$ cat src/rtl/mux16_rr_scheduler.sv
// Round-robin scheduler that owns a shared 16:1 bit lane and streams the winner's bit in bounded bursts.
// Grant is registered one edge after the request; outd/out_valid are combinational and hold while out_ready is low.

module mux16_bit (
    input  logic [15:0] d_i,
    input  logic [3:0]  sel_i,
    output logic        y_o
);
    assign y_o = d_i[sel_i];
endmodule

module mux16_rr_scheduler #(
    parameter int HOLD_CYCLES = 4
) (
    input  logic        clk,
    input  logic        rst_n,
    input  logic        en,
    input  logic [15:0] req,
    input  logic [15:0] datain,
    input  logic        out_ready,
    output logic [3:0]  select,
    output logic [15:0] grant,
    output logic        outd,
    output logic        out_valid,
    output logic        last
);
    localparam logic [0:0] S_IDLE = 1'b0;
    localparam logic [0:0] S_XFER = 1'b1;
    localparam logic [3:0] LAST_BEAT = 4'(HOLD_CYCLES - 1);

    if (HOLD_CYCLES < 1 || HOLD_CYCLES > 15) begin : g_bad_hold
        $error("HOLD_CYCLES must be within 1..15");
    end

    logic [0:0]  state_q, state_d;
    logic [3:0]  select_q, select_d;
    logic [15:0] grant_q, grant_d;
    logic [3:0]  ptr_q, ptr_d;
    logic [3:0]  beat_cnt_q, beat_cnt_d;

    logic [3:0]  arb_base;
    logic [3:0]  winner;
    logic        found;
    logic        can_grant;
    logic        accept;
    logic        rel;
    logic        mux_y;

    // On release the outgoing owner is the search base, so it ranks last.
    always_comb begin
        logic [3:0] idx;
        arb_base = (state_q == S_XFER) ? select_q : ptr_q;
        winner   = 4'd0;
        found    = 1'b0;
        idx      = 4'd0;
        for (int k = 1; k <= 16; k++) begin
            idx = arb_base + 4'(k);
            if (!found && req[idx]) begin
                winner = idx;
                found  = 1'b1;
            end
        end
    end

    assign can_grant = en && found;
    assign out_valid = (state_q == S_XFER) && req[select_q];
    assign accept    = out_valid && out_ready;
    assign rel       = (state_q == S_XFER) &&
                       ((accept && beat_cnt_q == LAST_BEAT) || !req[select_q]);

    always_comb begin
        state_d    = state_q;
        select_d   = select_q;
        grant_d    = grant_q;
        ptr_d      = ptr_q;
        beat_cnt_d = beat_cnt_q;
        case (state_q)
            S_IDLE: begin
                if (can_grant) begin
                    state_d    = S_XFER;
                    select_d   = winner;
                    grant_d    = 16'd1 << winner;
                    beat_cnt_d = 4'd0;
                end
            end
            default: begin
                if (rel) begin
                    ptr_d = select_q;
                    if (can_grant) begin
                        select_d   = winner;
                        grant_d    = 16'd1 << winner;
                        beat_cnt_d = 4'd0;
                    end else begin
                        state_d = S_IDLE;
                        grant_d = 16'd0;
                    end
                end else if (accept) begin
                    beat_cnt_d = beat_cnt_q + 4'd1;
                end
            end
        endcase
    end

    always_ff @(posedge clk or negedge rst_n) begin
        if (!rst_n) begin
            state_q    <= S_IDLE;
            select_q   <= 4'd0;
            grant_q    <= 16'd0;
            ptr_q      <= 4'd15;
            beat_cnt_q <= 4'd0;
        end else begin
            state_q    <= state_d;
            select_q   <= select_d;
            grant_q    <= grant_d;
            ptr_q      <= ptr_d;
            beat_cnt_q <= beat_cnt_d;
        end
    end

    mux16_bit u_mux (
        .d_i   (datain),
        .sel_i (select_q),
        .y_o   (mux_y)
    );

    assign select = select_q;
    assign grant  = grant_q;
    assign outd   = out_valid & mux_y;
    assign last   = out_valid && (beat_cnt_q == LAST_BEAT);

endmodule

$ cat config.mk
export PLATFORM = asap7
export DESIGN_NAME = mux16_rr_scheduler
export DESIGN_NICKNAME = d
export VERILOG_FILES = /design/src/rtl/mux16_rr_scheduler.sv
export SDC_FILE = /design/constraint.sdc
export NUM_CORES = 1
export LEC_CHECK = 0
export ABC_AREA = 1
export BUFFER_PORTS_ARGS = -buffer_cell BUFx2_ASAP7_75t_R
export CAP_MARGIN = 40
export CORE_UTILIZATION = 37
export CORNER = TC
export CTS_CLUSTER_SIZE = 30
export DETAILED_ROUTE_END_ITERATION = 10
export PLACE_DENSITY = 0.64
export SLEW_MARGIN = 20
export SYNTH_ARGS = -nofsm -noshare
export SYNTH_HDL_FRONTEND = slang
export SYNTH_SLANG_ARGS = --single-unit
$ cat constraint.sdc
# times in ps, capacitances in fF
create_clock -name clk -period 840 [get_ports clk]
set_clock_uncertainty 10 [all_clocks]
set_input_delay 84 -clock clk [delete_from_list [all_inputs] [get_ports clk]]
set_output_delay 84 -clock clk [all_outputs]
set_load 2 [all_outputs]
Yosys cells after proc, flatten, opt, wreduce, memory -nomap -nowiden
Index checks and enable logic that the tools add are counted.

ROM bits: 0. Memories: 0. Flip-flop bits (word level): 29. Latch bits: 0. Bits in writable memories: 0. Output and inout bits: 23. Bits of input ports: 36.

$lt $le $gt $ge: 17. Shift-type cells: 1. Add/sub/neg operators: 16. Reduce and logical (&&, ||, !) cells: 41. Muxes and demuxes: 83. Multipliers: 0. Eq/ne operators: 3. Bitwise logic cells: 1. Divide/modulo/power cells: 0.

Operators with widths (number): $mux W4 (24); $lt A4 B5 Y1 const B (17); $bmux W1 S4 (18); $mux W16 (4); $mux W1 (37); $add A4 B4 Y4 const B (8); $logic_and A1 B1 Y1 (21); $add A4 B3 Y4 const B (4); $logic_not A1 Y1 (16); $shl A1 B4 Y16 const A (1); $add A4 B1 Y4 const B (2); $add A4 B2 Y4 const B (2); $eq A4 B2 Y1 const B (1); $reduce_and A2 Y1 (2); $ne A3 B1 Y1 const B (1); $ne A2 B1 Y1 const B (1); $reduce_bool A2 Y1 (1); $and A1 B1 Y1 (1); $logic_or A1 B1 Y1 (1).

Depth between registers and ports, before layout
Gate-level depths: netlist of the first run.

Depth in word-level cells: 54. Depth in mapped cells: 26. Gate-level depth less buffers: 24.

Cells and area by module
A second synthesis of the first run with hierarchy kept.

Cells, all modules: 649. Area total of the unflattened synthesis: 73.279 µm².

By module, submodules not included: mux16_rr_scheduler (area each 69.386 µm², cells each 609, instances 1); mux16_bit (area each 3.893 µm², cells each 40, instances 1).

Worst setup path after synthesis of the first run
OpenSTA, ideal clock, no wires.

Kind: register -> register. Start point: reg state_q. End point: reg grant_q[5] (netlist: grant[5]). Clock period less this slack: 649.1 ps. Buffers on the path: 2. Setup time: 27.7 ps. Cell stages (with the launch flop): 24. Slack: 190.9 ps. Arrival time: 611.4 ps. Cell sequence: DFFASRHQNx1 BUFx12f INVx6 NAND2x2 NAND2x2 XNOR2x2 BUFx6f NAND2x1 AOI21x1 OAI21x1 NAND2x2 INVx1 NOR3x2 NAND3x2 NOR3x2 NAND3x2 NOR3x2 NAND3x2 NOR2x2 NAND2x1 INVx2 NOR3x2 NAND3x1 OAI21x1.

Longest elaborated chain between the ends: 54. Elaborated cells between the ends (all ways): 124.

Ends and longest elaborated chain: from (decl) (line 35) `logic [0:0] state_q, state_d;`; from (signal assigned) (line 112) `state_q <= state_d;`; $mux W4 (line 52) `arb_base = (state_q == S_XFER) ? select_q : ptr_q;`; $add A4 B1 Y4 (line 57) `idx = arb_base + 4'(k);`; $bmux W1 S4 (line 58) `if (!found && req[idx]) begin`; $mux W1 (implied by the code) (line 58); $mux W1 (line 58); $logic_not A1 Y1 (line 58); $logic_and A1 B1 Y1 (line 58); $mux W1 (line 58); [... 38 more ...]; $mux W1 (line 58); $logic_not A1 Y1 (line 58); $logic_and A1 B1 Y1 (line 58); $mux W4 / $mux W1 (equally long branches) (line 58); $shl A1 B4 Y16 / $logic_and A1 B1 Y1 (equally long branches) (line 82, 91, 65); $mux W16 (line 89) `if (can_grant) begin`; $mux W16 (line 87) `if (rel) begin`; $mux W16 (line 77) `case (state_q)`; to (signal assigned) (line 114) `grant_q <= grant_d;`; to (decl) (line 37) `logic [15:0] grant_q, grant_d;`.

Parallel ways exist; a longest one is shown, timed or not. The select of a mux whose other input is x is not followed. A chain may end at the register's enable or synchronous reset.

Worst setup path after layout of the first run
Start point: reg state_q. End point: reg grant_q[8] (netlist: grant[8]).

Same word-level chain as after synthesis.

==> results_dict.tcl, run 1 <==
set metrics [dict create \
    die_y_um 16.0 \
    hp-class "primary input to async pin" \
    drt_iter0_drc 67 \
    cpPeakStageDelay_ps 116 \
    critPathKind "register to register" \
    cts_tree "done" \
    cp-start-kind "register" \
    hold_viol 0 \
    syn_area_sq_um 72.9 \
    postCtsResizedCells 0 \
    whs_ps 39.0 \
    cts_root_buffer "BUFx4" \
    routed_wl_um 1590 \
    fin_crit_ps 776 \
    clk_latency_ps 53 \
    crit_required_ps 862 \
    place_inst 803 \
    synth_comb_area_leader "simple AND/OR/NAND/NOR gates" \
    core_sq_um 193 \
    n_antenna_cell 0 \
    crit_fanout 17 \
    synth-main-ff-cell "DFFASRHQNx1" \
    die_x_um 16.0 \
    synth_top_area_share_pct 15.1 \
    ys_ff_latch 29 \
    ys_types 36 \
    final_nets 744 \
    fp.dieArea_sq_um 257 \
    slew_headroom_pct 55.4 \
    yosysTopAreaCell "DFFASRHQNx1" \
    grt_max_degree 30 \
    area_growth_pct 10.5 \
    arrival_ps 798 \
    cts_made_buffers 5 \
    slew_violations 0 \
    crit_chain "INVx6 > NAND2x1 > NAND2x2 > XOR2x2 > NAND2x1 > AO21x1 > AO21x1 > NAND2x1 > INVx1 > NAND3x2 > NOR3x2 > NAND3x2 > NOR3x2 > NAND3x2 > NOR2x2 > NAND2x1 > INVx2 > NOR3x2 > NAND3x1 > OAI21x1" \
    setup_tns_ps 0 \
    cpMostUsedCell "NAND2x1" \
    fmax_mhz 1290 \
    synth-compound-area-share_pct 30.5 \
    startpoint "state_q" \
    rsz0062_at_grt "false" \
    period_share_pct 92.3 \
    gp_congestion 0.570 \
    syn-instance-count 628 \
    row_count 51 \
    remaining_drc_errors 0 \
    gr-total-overflow 0 \
    outcome "finished, final reports clean" \
    postCtsSetupBuffers 0 \
    hold_buffers 0 \
    synthArstFlopShare_pct 100 \
    final_cells 809 \
    drv_cap 0 \
    multi_input_area_sq_um 55.6 \
    via_per_inst 6.83 \
    path_delay_family "simple AND/OR/NAND/NOR gates" \
    cts_max_level 2 \
    synth-simple-area-share_pct 42.8 \
    synth-adder-area-share_pct 0 \
    regArea_sq_um 11.0 \
    wl_per_cell_um 1.97 \
    firstDrtPassIters 4 \
    grtUsageTotal_pct 7.54 \
    cts_buffer_depth 2 \
    io_pins 59 \
    timing.rr.start "state_q" \
    yosys-top-cells-area "DFFASRHQNx1 15%, OAI21x1 13%, NAND2x1 9.8%, NAND3x1 7.5%, AOI21x1 7.2%" \
    synth_area_per_cell_sq_um 0.116 \
    vias 5524 \
    io_buffers 58 \
    ys.warnings.count 1 \
    grt_pass1_vias 4919 \
    fillers 1048 \
    clock-sinks 29 \
    setup_viol 0 \
    seq_area_frac_synth_pct 15.1 \
    slowest_stage "DFFASRHQNx1" \
    dpl.hpwl_um 1340 \
    start_util_pct 37.8 \
    crit_buf_inv 3 \
    grt_pass1_wl_um 2560 \
    worst_setup_path_end_kind "register" \
    synth_xor_area_share_pct 3.08 \
    tightestPinTransition_ps 143 \
    postRouteAntennaNets 0 \
    synthTopCellsByCount "82 x NAND2x1, 82 x OAI21x1, 77 x INVx1" \
    drive_gt1_share_pct 26.4 \
    clk_pin_slew_ps 19 \
]
[worst paths after layout]
| path | cells after the start | slack, ps | to |
|---|---|---|---|
| max in group asynchronous | 1 | 717 | ptr_q[3] |
| max | 20 | 64 | grant[8] |
| min | 1 | 39 | beat_cnt_q[0] |
| max reg2reg | 20 | 64 | grant[8] |
| min reg2reg | 1 | 54 | beat_cnt_q[1] |
| min in group clk | 1 | 54 | beat_cnt_q[1] |
[per-stage QoR]
stage,area [sq um],utilization (%),worst slack (ps)
floorplan,74.1,-,191
global placement,79.8,41.4,70.3
detailed placement,79.8,41.4,67.9
CTS,80.5,41.8,70.0
global route,80.5,41.8,36.4
finish,80.5,41.8,64.4
[worst register-to-register path, stage delays in order, from the launching register on]
cell         delay [ps]
DFFASRHQNx1         116
INVx6                27
NAND2x1              24
NAND2x2              41
XOR2x2               94
NAND2x1              32
AO21x1               31
AO21x1               29
NAND2x1              22
INVx1                37
NAND3x2              35
NOR3x2               30
NAND3x2              37
NOR3x2               32
NAND3x2              33
NOR2x2               25
NAND2x1              24
INVx2                17
NOR3x2               24
NAND3x1              20
OAI21x1              16
[placed cells by master (no fill, tap or decap), types with 2 or more instances in the layout]
cell type and count:
NAND2x2 20, NOR2x2 3, NAND3x1 34, BUFx2 58
AND3x1 5, DFFASRHQNx1 29, XNOR2x2 2, OR3x1 17
NAND2x1 82, OAI21x1 82, BUFx4 5, XOR2x2 12
NOR3x2 6, AO21x1 42, OA21x2 31, NOR2x1 60
NAND3x2 5, AND2x2 24, NOR3x1 14, INVx1 77
INVx2 4, BUFx3 10, TIEHIx1 29, AOI21x1 45
[final cells by class]
cell class                      count  share of cell area, %
Clock buffer                        6                  0.888
Inverter                           83                   4.71
Multi-Input combinational cell    492                   69.1
Sequential cell                    29                   13.7
Tap cell                          102                   3.70
Tie cell                           29                   1.58
Timing Repair Buffer               68                   6.34
[sequential cells by signal, indices dropped and copies added, names as in the netlist]
signal and flops:
grant 16, beat_cnt_q 4, ptr_q 4, select 4
state_q 1
[cells by family after synthesis]
logic type | after synthesis
AO/OA/AOI/OAI | 204
XOR/XNOR | 14
buffers and inverters | 106
flip-flops | 29
other | 1
AND/OR/NAND/NOR | 274
[routing by layer]
metal	GRT usage, %	routed length (um)
M2	19.2	668
M3	14.8	773
M4	1.59	127
M5	0.989	22
M6	0	0
M7	0	0
Power of run 1 is not shown: default switching activity piles up to over one toggle a cycle in this logic, so the estimate is an artifact.
==> inputs of run 2 (changes only) <==
--- a/config.mk
+++ b/config.mk
@@ -8,6 +8,7 @@
 export ABC_AREA = 1
 export BUFFER_PORTS_ARGS = -buffer_cell BUFx2_ASAP7_75t_R
 export CAP_MARGIN = 40
+export CORE_MARGIN = 2
 export CORE_UTILIZATION = 37
 export CORNER = TC
 export CTS_CLUSTER_SIZE = 30
==> run 2 against run 1 <==
First-iteration DRC count up 18%. Non-clock buffer count down 2. Hold slack worse by 1.1 ps. Register-to-register slack worse by 23 ps.
==> results_dict.tcl, run 2 (synthesis results as in run 1) <==
set metrics [dict create \
    firstDrtPassIters 3 \
    fmax_mhz 1250 \
    period_share_pct 95.1 \
    crit_required_ps 864 \
    drt-m2-wl_um 660 \
    outcome "finished, final reports clean" \
    clk_pin_slew_ps 20 \
    critPathKind "register to register" \
    slowest_stage "DFFASRHQNx1" \
    rsz0062_at_grt "false" \
    grt_pass1_wl_um 2570 \
    hold_buffers 0 \
    fp.dieArea_sq_um 325 \
    drt_iter0_drc 79 \
    startpoint "state_q" \
    drv_cap 0 \
    r2r_cells 20 \
    clock-sinks 29 \
    io_buffers 58 \
    gp_congestion 0.572 \
    grtUsageTotal_pct 6.08 \
    setup_viol 0 \
    postCtsResizedCells 0 \
    wl_per_cell_um 2.03 \
    gr-total-overflow 0 \
    worst_r2r_endpoint "grant[8]" \
    cp-start-kind "register" \
    core_sq_um 192 \
    postCtsSetupBuffers 0 \
    cts_buffer_depth 2 \
    start_util_pct 38.0 \
    crit_fanout 17 \
    timing.rr.start "state_q" \
    io_pins 59 \
    path_delay_family "simple AND/OR/NAND/NOR gates" \
    area_growth_pct 10.4 \
    hold_viol 0 \
    cts_tree "done" \
    drive_gt1_share_pct 26.4 \
    slew_violations 0 \
    die_y_um 18.0 \
    layout_common_cells "82 x OAI21x1, 82 x NAND2x1, 77 x INVx1, 60 x NOR2x1, 59 x BUFx2" \
    setup_tns_ps 0 \
    dpl.hpwl_um 1400 \
    remaining_drc_errors 0 \
    crit_buf_inv 3 \
    worst_setup_path_end_kind "register" \
    rrSetupSlack_ps 41 \
    vias 5530 \
    slew_headroom_pct 53.5 \
    clk_latency_ps 55 \
    cts_root_buffer "BUFx4" \
    via_per_inst 6.84 \
    final_nets 742 \
    arrival_ps 822 \
    cpPeakStageDelay_ps 118 \
    cts_made_buffers 5 \
    routed_wl_um 1640 \
    grt_max_degree 30 \
    postRouteAntennaNets 0 \
    crit_chain "INVx6 > NAND2x2 > NAND2x2 > XOR2x2 > NAND2x1 > AO21x1 > AO21x1 > NAND2x1 > INVx1 > NAND3x2 > NOR3x2 > NAND3x2 > NOR3x2 > NAND3x2 > NOR2x2 > NAND2x1 > INVx2 > NOR3x2 > NAND3x1 > OAI21x1" \
    largest_register_ff_count 16 \
    wl_m4_um 165 \
    wl_m3_um 804 \
    grt_pass1_vias 4921 \
    n_antenna_cell 0 \
    die_x_um 18.0 \
    row_count 51 \
    cts_max_level 2 \
    tightestPinTransition_ps 149 \
    fin_crit_ps 799 \
    hp-class "primary input to async pin" \
]
-- run 2: cell types whose count changed in the layout (fill, tap and decap cells not counted), sizes merged --
cell	previous run	this run
BUF	74	73
INV	83	84
-- run 2: worst max path at each step --
| stage | endpoint | slack [ps] | cells after the start |
|---|---|---|---|
| after floorplan | grant[5] | 191 | 23 |
| after global placement | grant[5] | 43 | 20 |
| after detailed placement | grant[5] | 40 | 20 |
| after CTS | grant[13] | 43 | 20 |
| after global routing | grant[12] | 17 | 20 |
| final | grant[8] | 41 | 20 |
-- run 2: worst register-to-register path, stage by stage, from the launching register on --
cell	delay, ps
DFFASRHQNx1	118
INVx6	26
NAND2x2	37
NAND2x2	50
XOR2x2	89
NAND2x1	32
AO21x1	30
AO21x1	27
NAND2x1	21
INVx1	37
NAND3x2	36
NOR3x2	31
NAND3x2	36
NOR3x2	32
NAND3x2	33
NOR2x2	27
NAND2x1	29
INVx2	18
NOR3x2	24
NAND3x1	20
OAI21x1	15
-- run 2: metal layers --
layer | up-vias | share of wire, % | global-route usage (%)
M7 | - | 0 | 0
M6 | 0 | 0 | 0
M5 | 0 | 0.85 | 0.754
M4 | 18 | 10 | 2.30
M3 | 281 | 49 | 12.2
M2 | 3043 | 40 | 14.2
M1 | 2188 | - | -
-- run 2: through the flow --
stage	setup slack [ps]	util (%)	hold slack [ps]	instances	cell area, sq um
floorplan	191	-	47.3	656	74.1
global placement	43.5	41.5	53.5	801	79.6
detailed placement	40.5	41.5	53.4	801	79.6
CTS	43.5	41.9	39.1	809	80.4
global route	16.5	41.9	38.2	809	80.4
finish	41.1	41.9	37.9	809	80.4
-- run 2: cell type report --
type	count	area, sq um
clock buffer	7	0.758
clock inverter	1	0.0729
fill	1038	111
inverter	83	3.79
multi-input combinational	492	55.6
sequential	29	11.0
tap	102	2.97
tie	29	1.27
timing repair buffer	66	4.93
Power of run 2 is left out for the same reason.
==> inputs of run 3 (changes only) <==
--- a/config.mk
+++ b/config.mk
@@ -8,12 +8,14 @@
 export ABC_AREA = 1
 export BUFFER_PORTS_ARGS = -buffer_cell BUFx2_ASAP7_75t_R
 export CAP_MARGIN = 40
+export CELL_PAD_IN_SITES_DETAIL_PLACEMENT = 0
+export CELL_PAD_IN_SITES_GLOBAL_PLACEMENT = 2
 export CORE_MARGIN = 2
 export CORE_UTILIZATION = 37
 export CORNER = TC
 export CTS_CLUSTER_SIZE = 30
 export DETAILED_ROUTE_END_ITERATION = 10
-export PLACE_DENSITY = 0.64
+export PLACE_DENSITY = 0.88
 export SLEW_MARGIN = 20
 export SYNTH_ARGS = -nofsm -noshare
 export SYNTH_HDL_FRONTEND = slang
==> run 3 against run 2 <==
Design area is 0.11% higher. Flip-flop and latch count stayed put. Clock-buffer cell count stayed put. First-iteration DRC count is 46% higher. Global-route usage is 0.29 points higher.
==> results_dict.tcl, run 3 (synthesis results as in run 1) <==
set metrics [dict create \
    clock-sinks 29 \
    setup_viol 0 \
    period_share_pct 90.6 \
    grt_max_degree 30 \
    crit_fanout 13 \
    postCtsSetupBuffers 0 \
    rsz0062_at_grt "false" \
    fin_crit_ps 761 \
    n_antenna_cell 0 \
    die_y_um 18.0 \
    routed_wl_um 1690 \
    drv_cap 0 \
    fmax_mhz 1310 \
    cts_buffer_depth 2 \
    wl_m4_um 145 \
    critPathKind "register to register" \
    grt_pass1_wl_um 2730 \
    cts_made_buffers 5 \
    arrival_ps 784 \
    vias 5449 \
    wl_m3_um 840 \
    row_count 51 \
    grt_pass1_vias 5167 \
    die_x_um 18.0 \
    cts_max_level 2 \
    drt-m2-wl_um 682 \
    tightestPinTransition_ps 135 \
    clk_pin_slew_ps 20 \
    slew_violations 0 \
    slew_headroom_pct 57.7 \
    drive_gt1_share_pct 26.6 \
    setup_tns_ps 0 \
    hold_buffers 0 \
    fp.dieArea_sq_um 325 \
    worst_setup_path_end_kind "register" \
    cts_tree "done" \
    layout_common_cells "82 x OAI21x1, 82 x NAND2x1, 77 x INVx1, 60 x NOR2x1, 59 x BUFx2" \
    io_buffers 58 \
    grtUsageTotal_pct 6.37 \
    area_growth_pct 10.5 \
    postCtsResizedCells 0 \
    outcome "finished, final reports clean" \
    final_cells 810 \
    hold_viol 0 \
    cts_root_buffer "BUFx4" \
    final_nets 743 \
    rrSetupSlack_ps 79 \
    cp-start-kind "register" \
    crit_required_ps 863 \
    firstDrtPassIters 3 \
    core_sq_um 192 \
    gp_congestion 0.583 \
    largest_register_ff_count 16 \
    place_inst 802 \
    hp-class "primary input to async pin" \
    remaining_drc_errors 0 \
    start_util_pct 38.0 \
    postRouteAntennaNets 0 \
    via_per_inst 6.73 \
    clk_latency_ps 54 \
    io_pins 59 \
    drt_iter0_drc 115 \
    fillers 1065 \
    gr-total-overflow 0 \
    wl_per_cell_um 2.09 \
    dpl.hpwl_um 1460 \
]
## run 3: cell count changes in the layout (fill, tap and decap cells not counted), sizes merged
cell and delta:
BUF +1
## run 3: critical path: stages, from the launching register on
cell and delay (ps):
DFFASRHQNx1 104, INVx6 26, NAND2x1 18, NAND2x2 44, INVx1 39, BUFx3 41
XOR2x2 50, AOI21x1 16, OAI21x1 21, NAND2x2 19, NAND3x1 25, NOR3x1 26
NAND3x1 27, NOR3x1 25, NAND3x1 29, NOR3x2 31, NAND3x2 30, OA21x2 35
NAND2x2 17, INVx3 20, OAI21x1 46, OAI21x1 28
## run 3: path summary, 6_finish.rpt
check	cells after the start	from	end
worst max register to register	21	state_q	grant[14]
worst min-delay path	1	rst_n	state_q
max in group asynchronous	1	rst_n	ptr_q[3]
min in group clk	1	beat_cnt_q[1]	beat_cnt_q[1]
worst min register to register	1	beat_cnt_q[1]	beat_cnt_q[1]
worst max-delay path	21	state_q	grant[14]
## run 3: area by class of cell
| type | count | area (sq um) | area share, % |
|---|---|---|---|
| clock buffer | 7 | 0.758 | 0.942 |
| sequential | 29 | 11.0 | 13.7 |
| timing repair buffer | 67 | 5.02 | 6.23 |
| clock inverter | 1 | 0.0729 | 0.0905 |
| tie | 29 | 1.27 | 1.58 |
| multi-input combinational | 492 | 55.6 | 69.1 |
| tap | 102 | 2.97 | 3.69 |
| inverter | 83 | 3.79 | 4.71 |
## run 3: through the flow
step	instance area (sq um)	hold slack [ps]	util [%]	worst slack (ps)
floorplan	74.1	47.3	-	191
global placement	79.7	52.1	41.5	89.0
detailed placement	79.7	53.7	41.5	81.8
CTS	80.5	40.2	42.0	79.3
global route	80.5	40.2	42.0	46.5
finish	80.5	38.2	42.0	78.6
## run 3: metal layers
metal  up-vias  track usage [%]  part of all wire [%]
M6           0                0                     0
M1        2189                -                     -
M5           0            0.829                   1.2
M4          25             1.85                   8.6
M3         242             13.0                    50
M2        2993             15.0                    40
M7           -                0                     0
Power of run 3 is left out for the same reason.
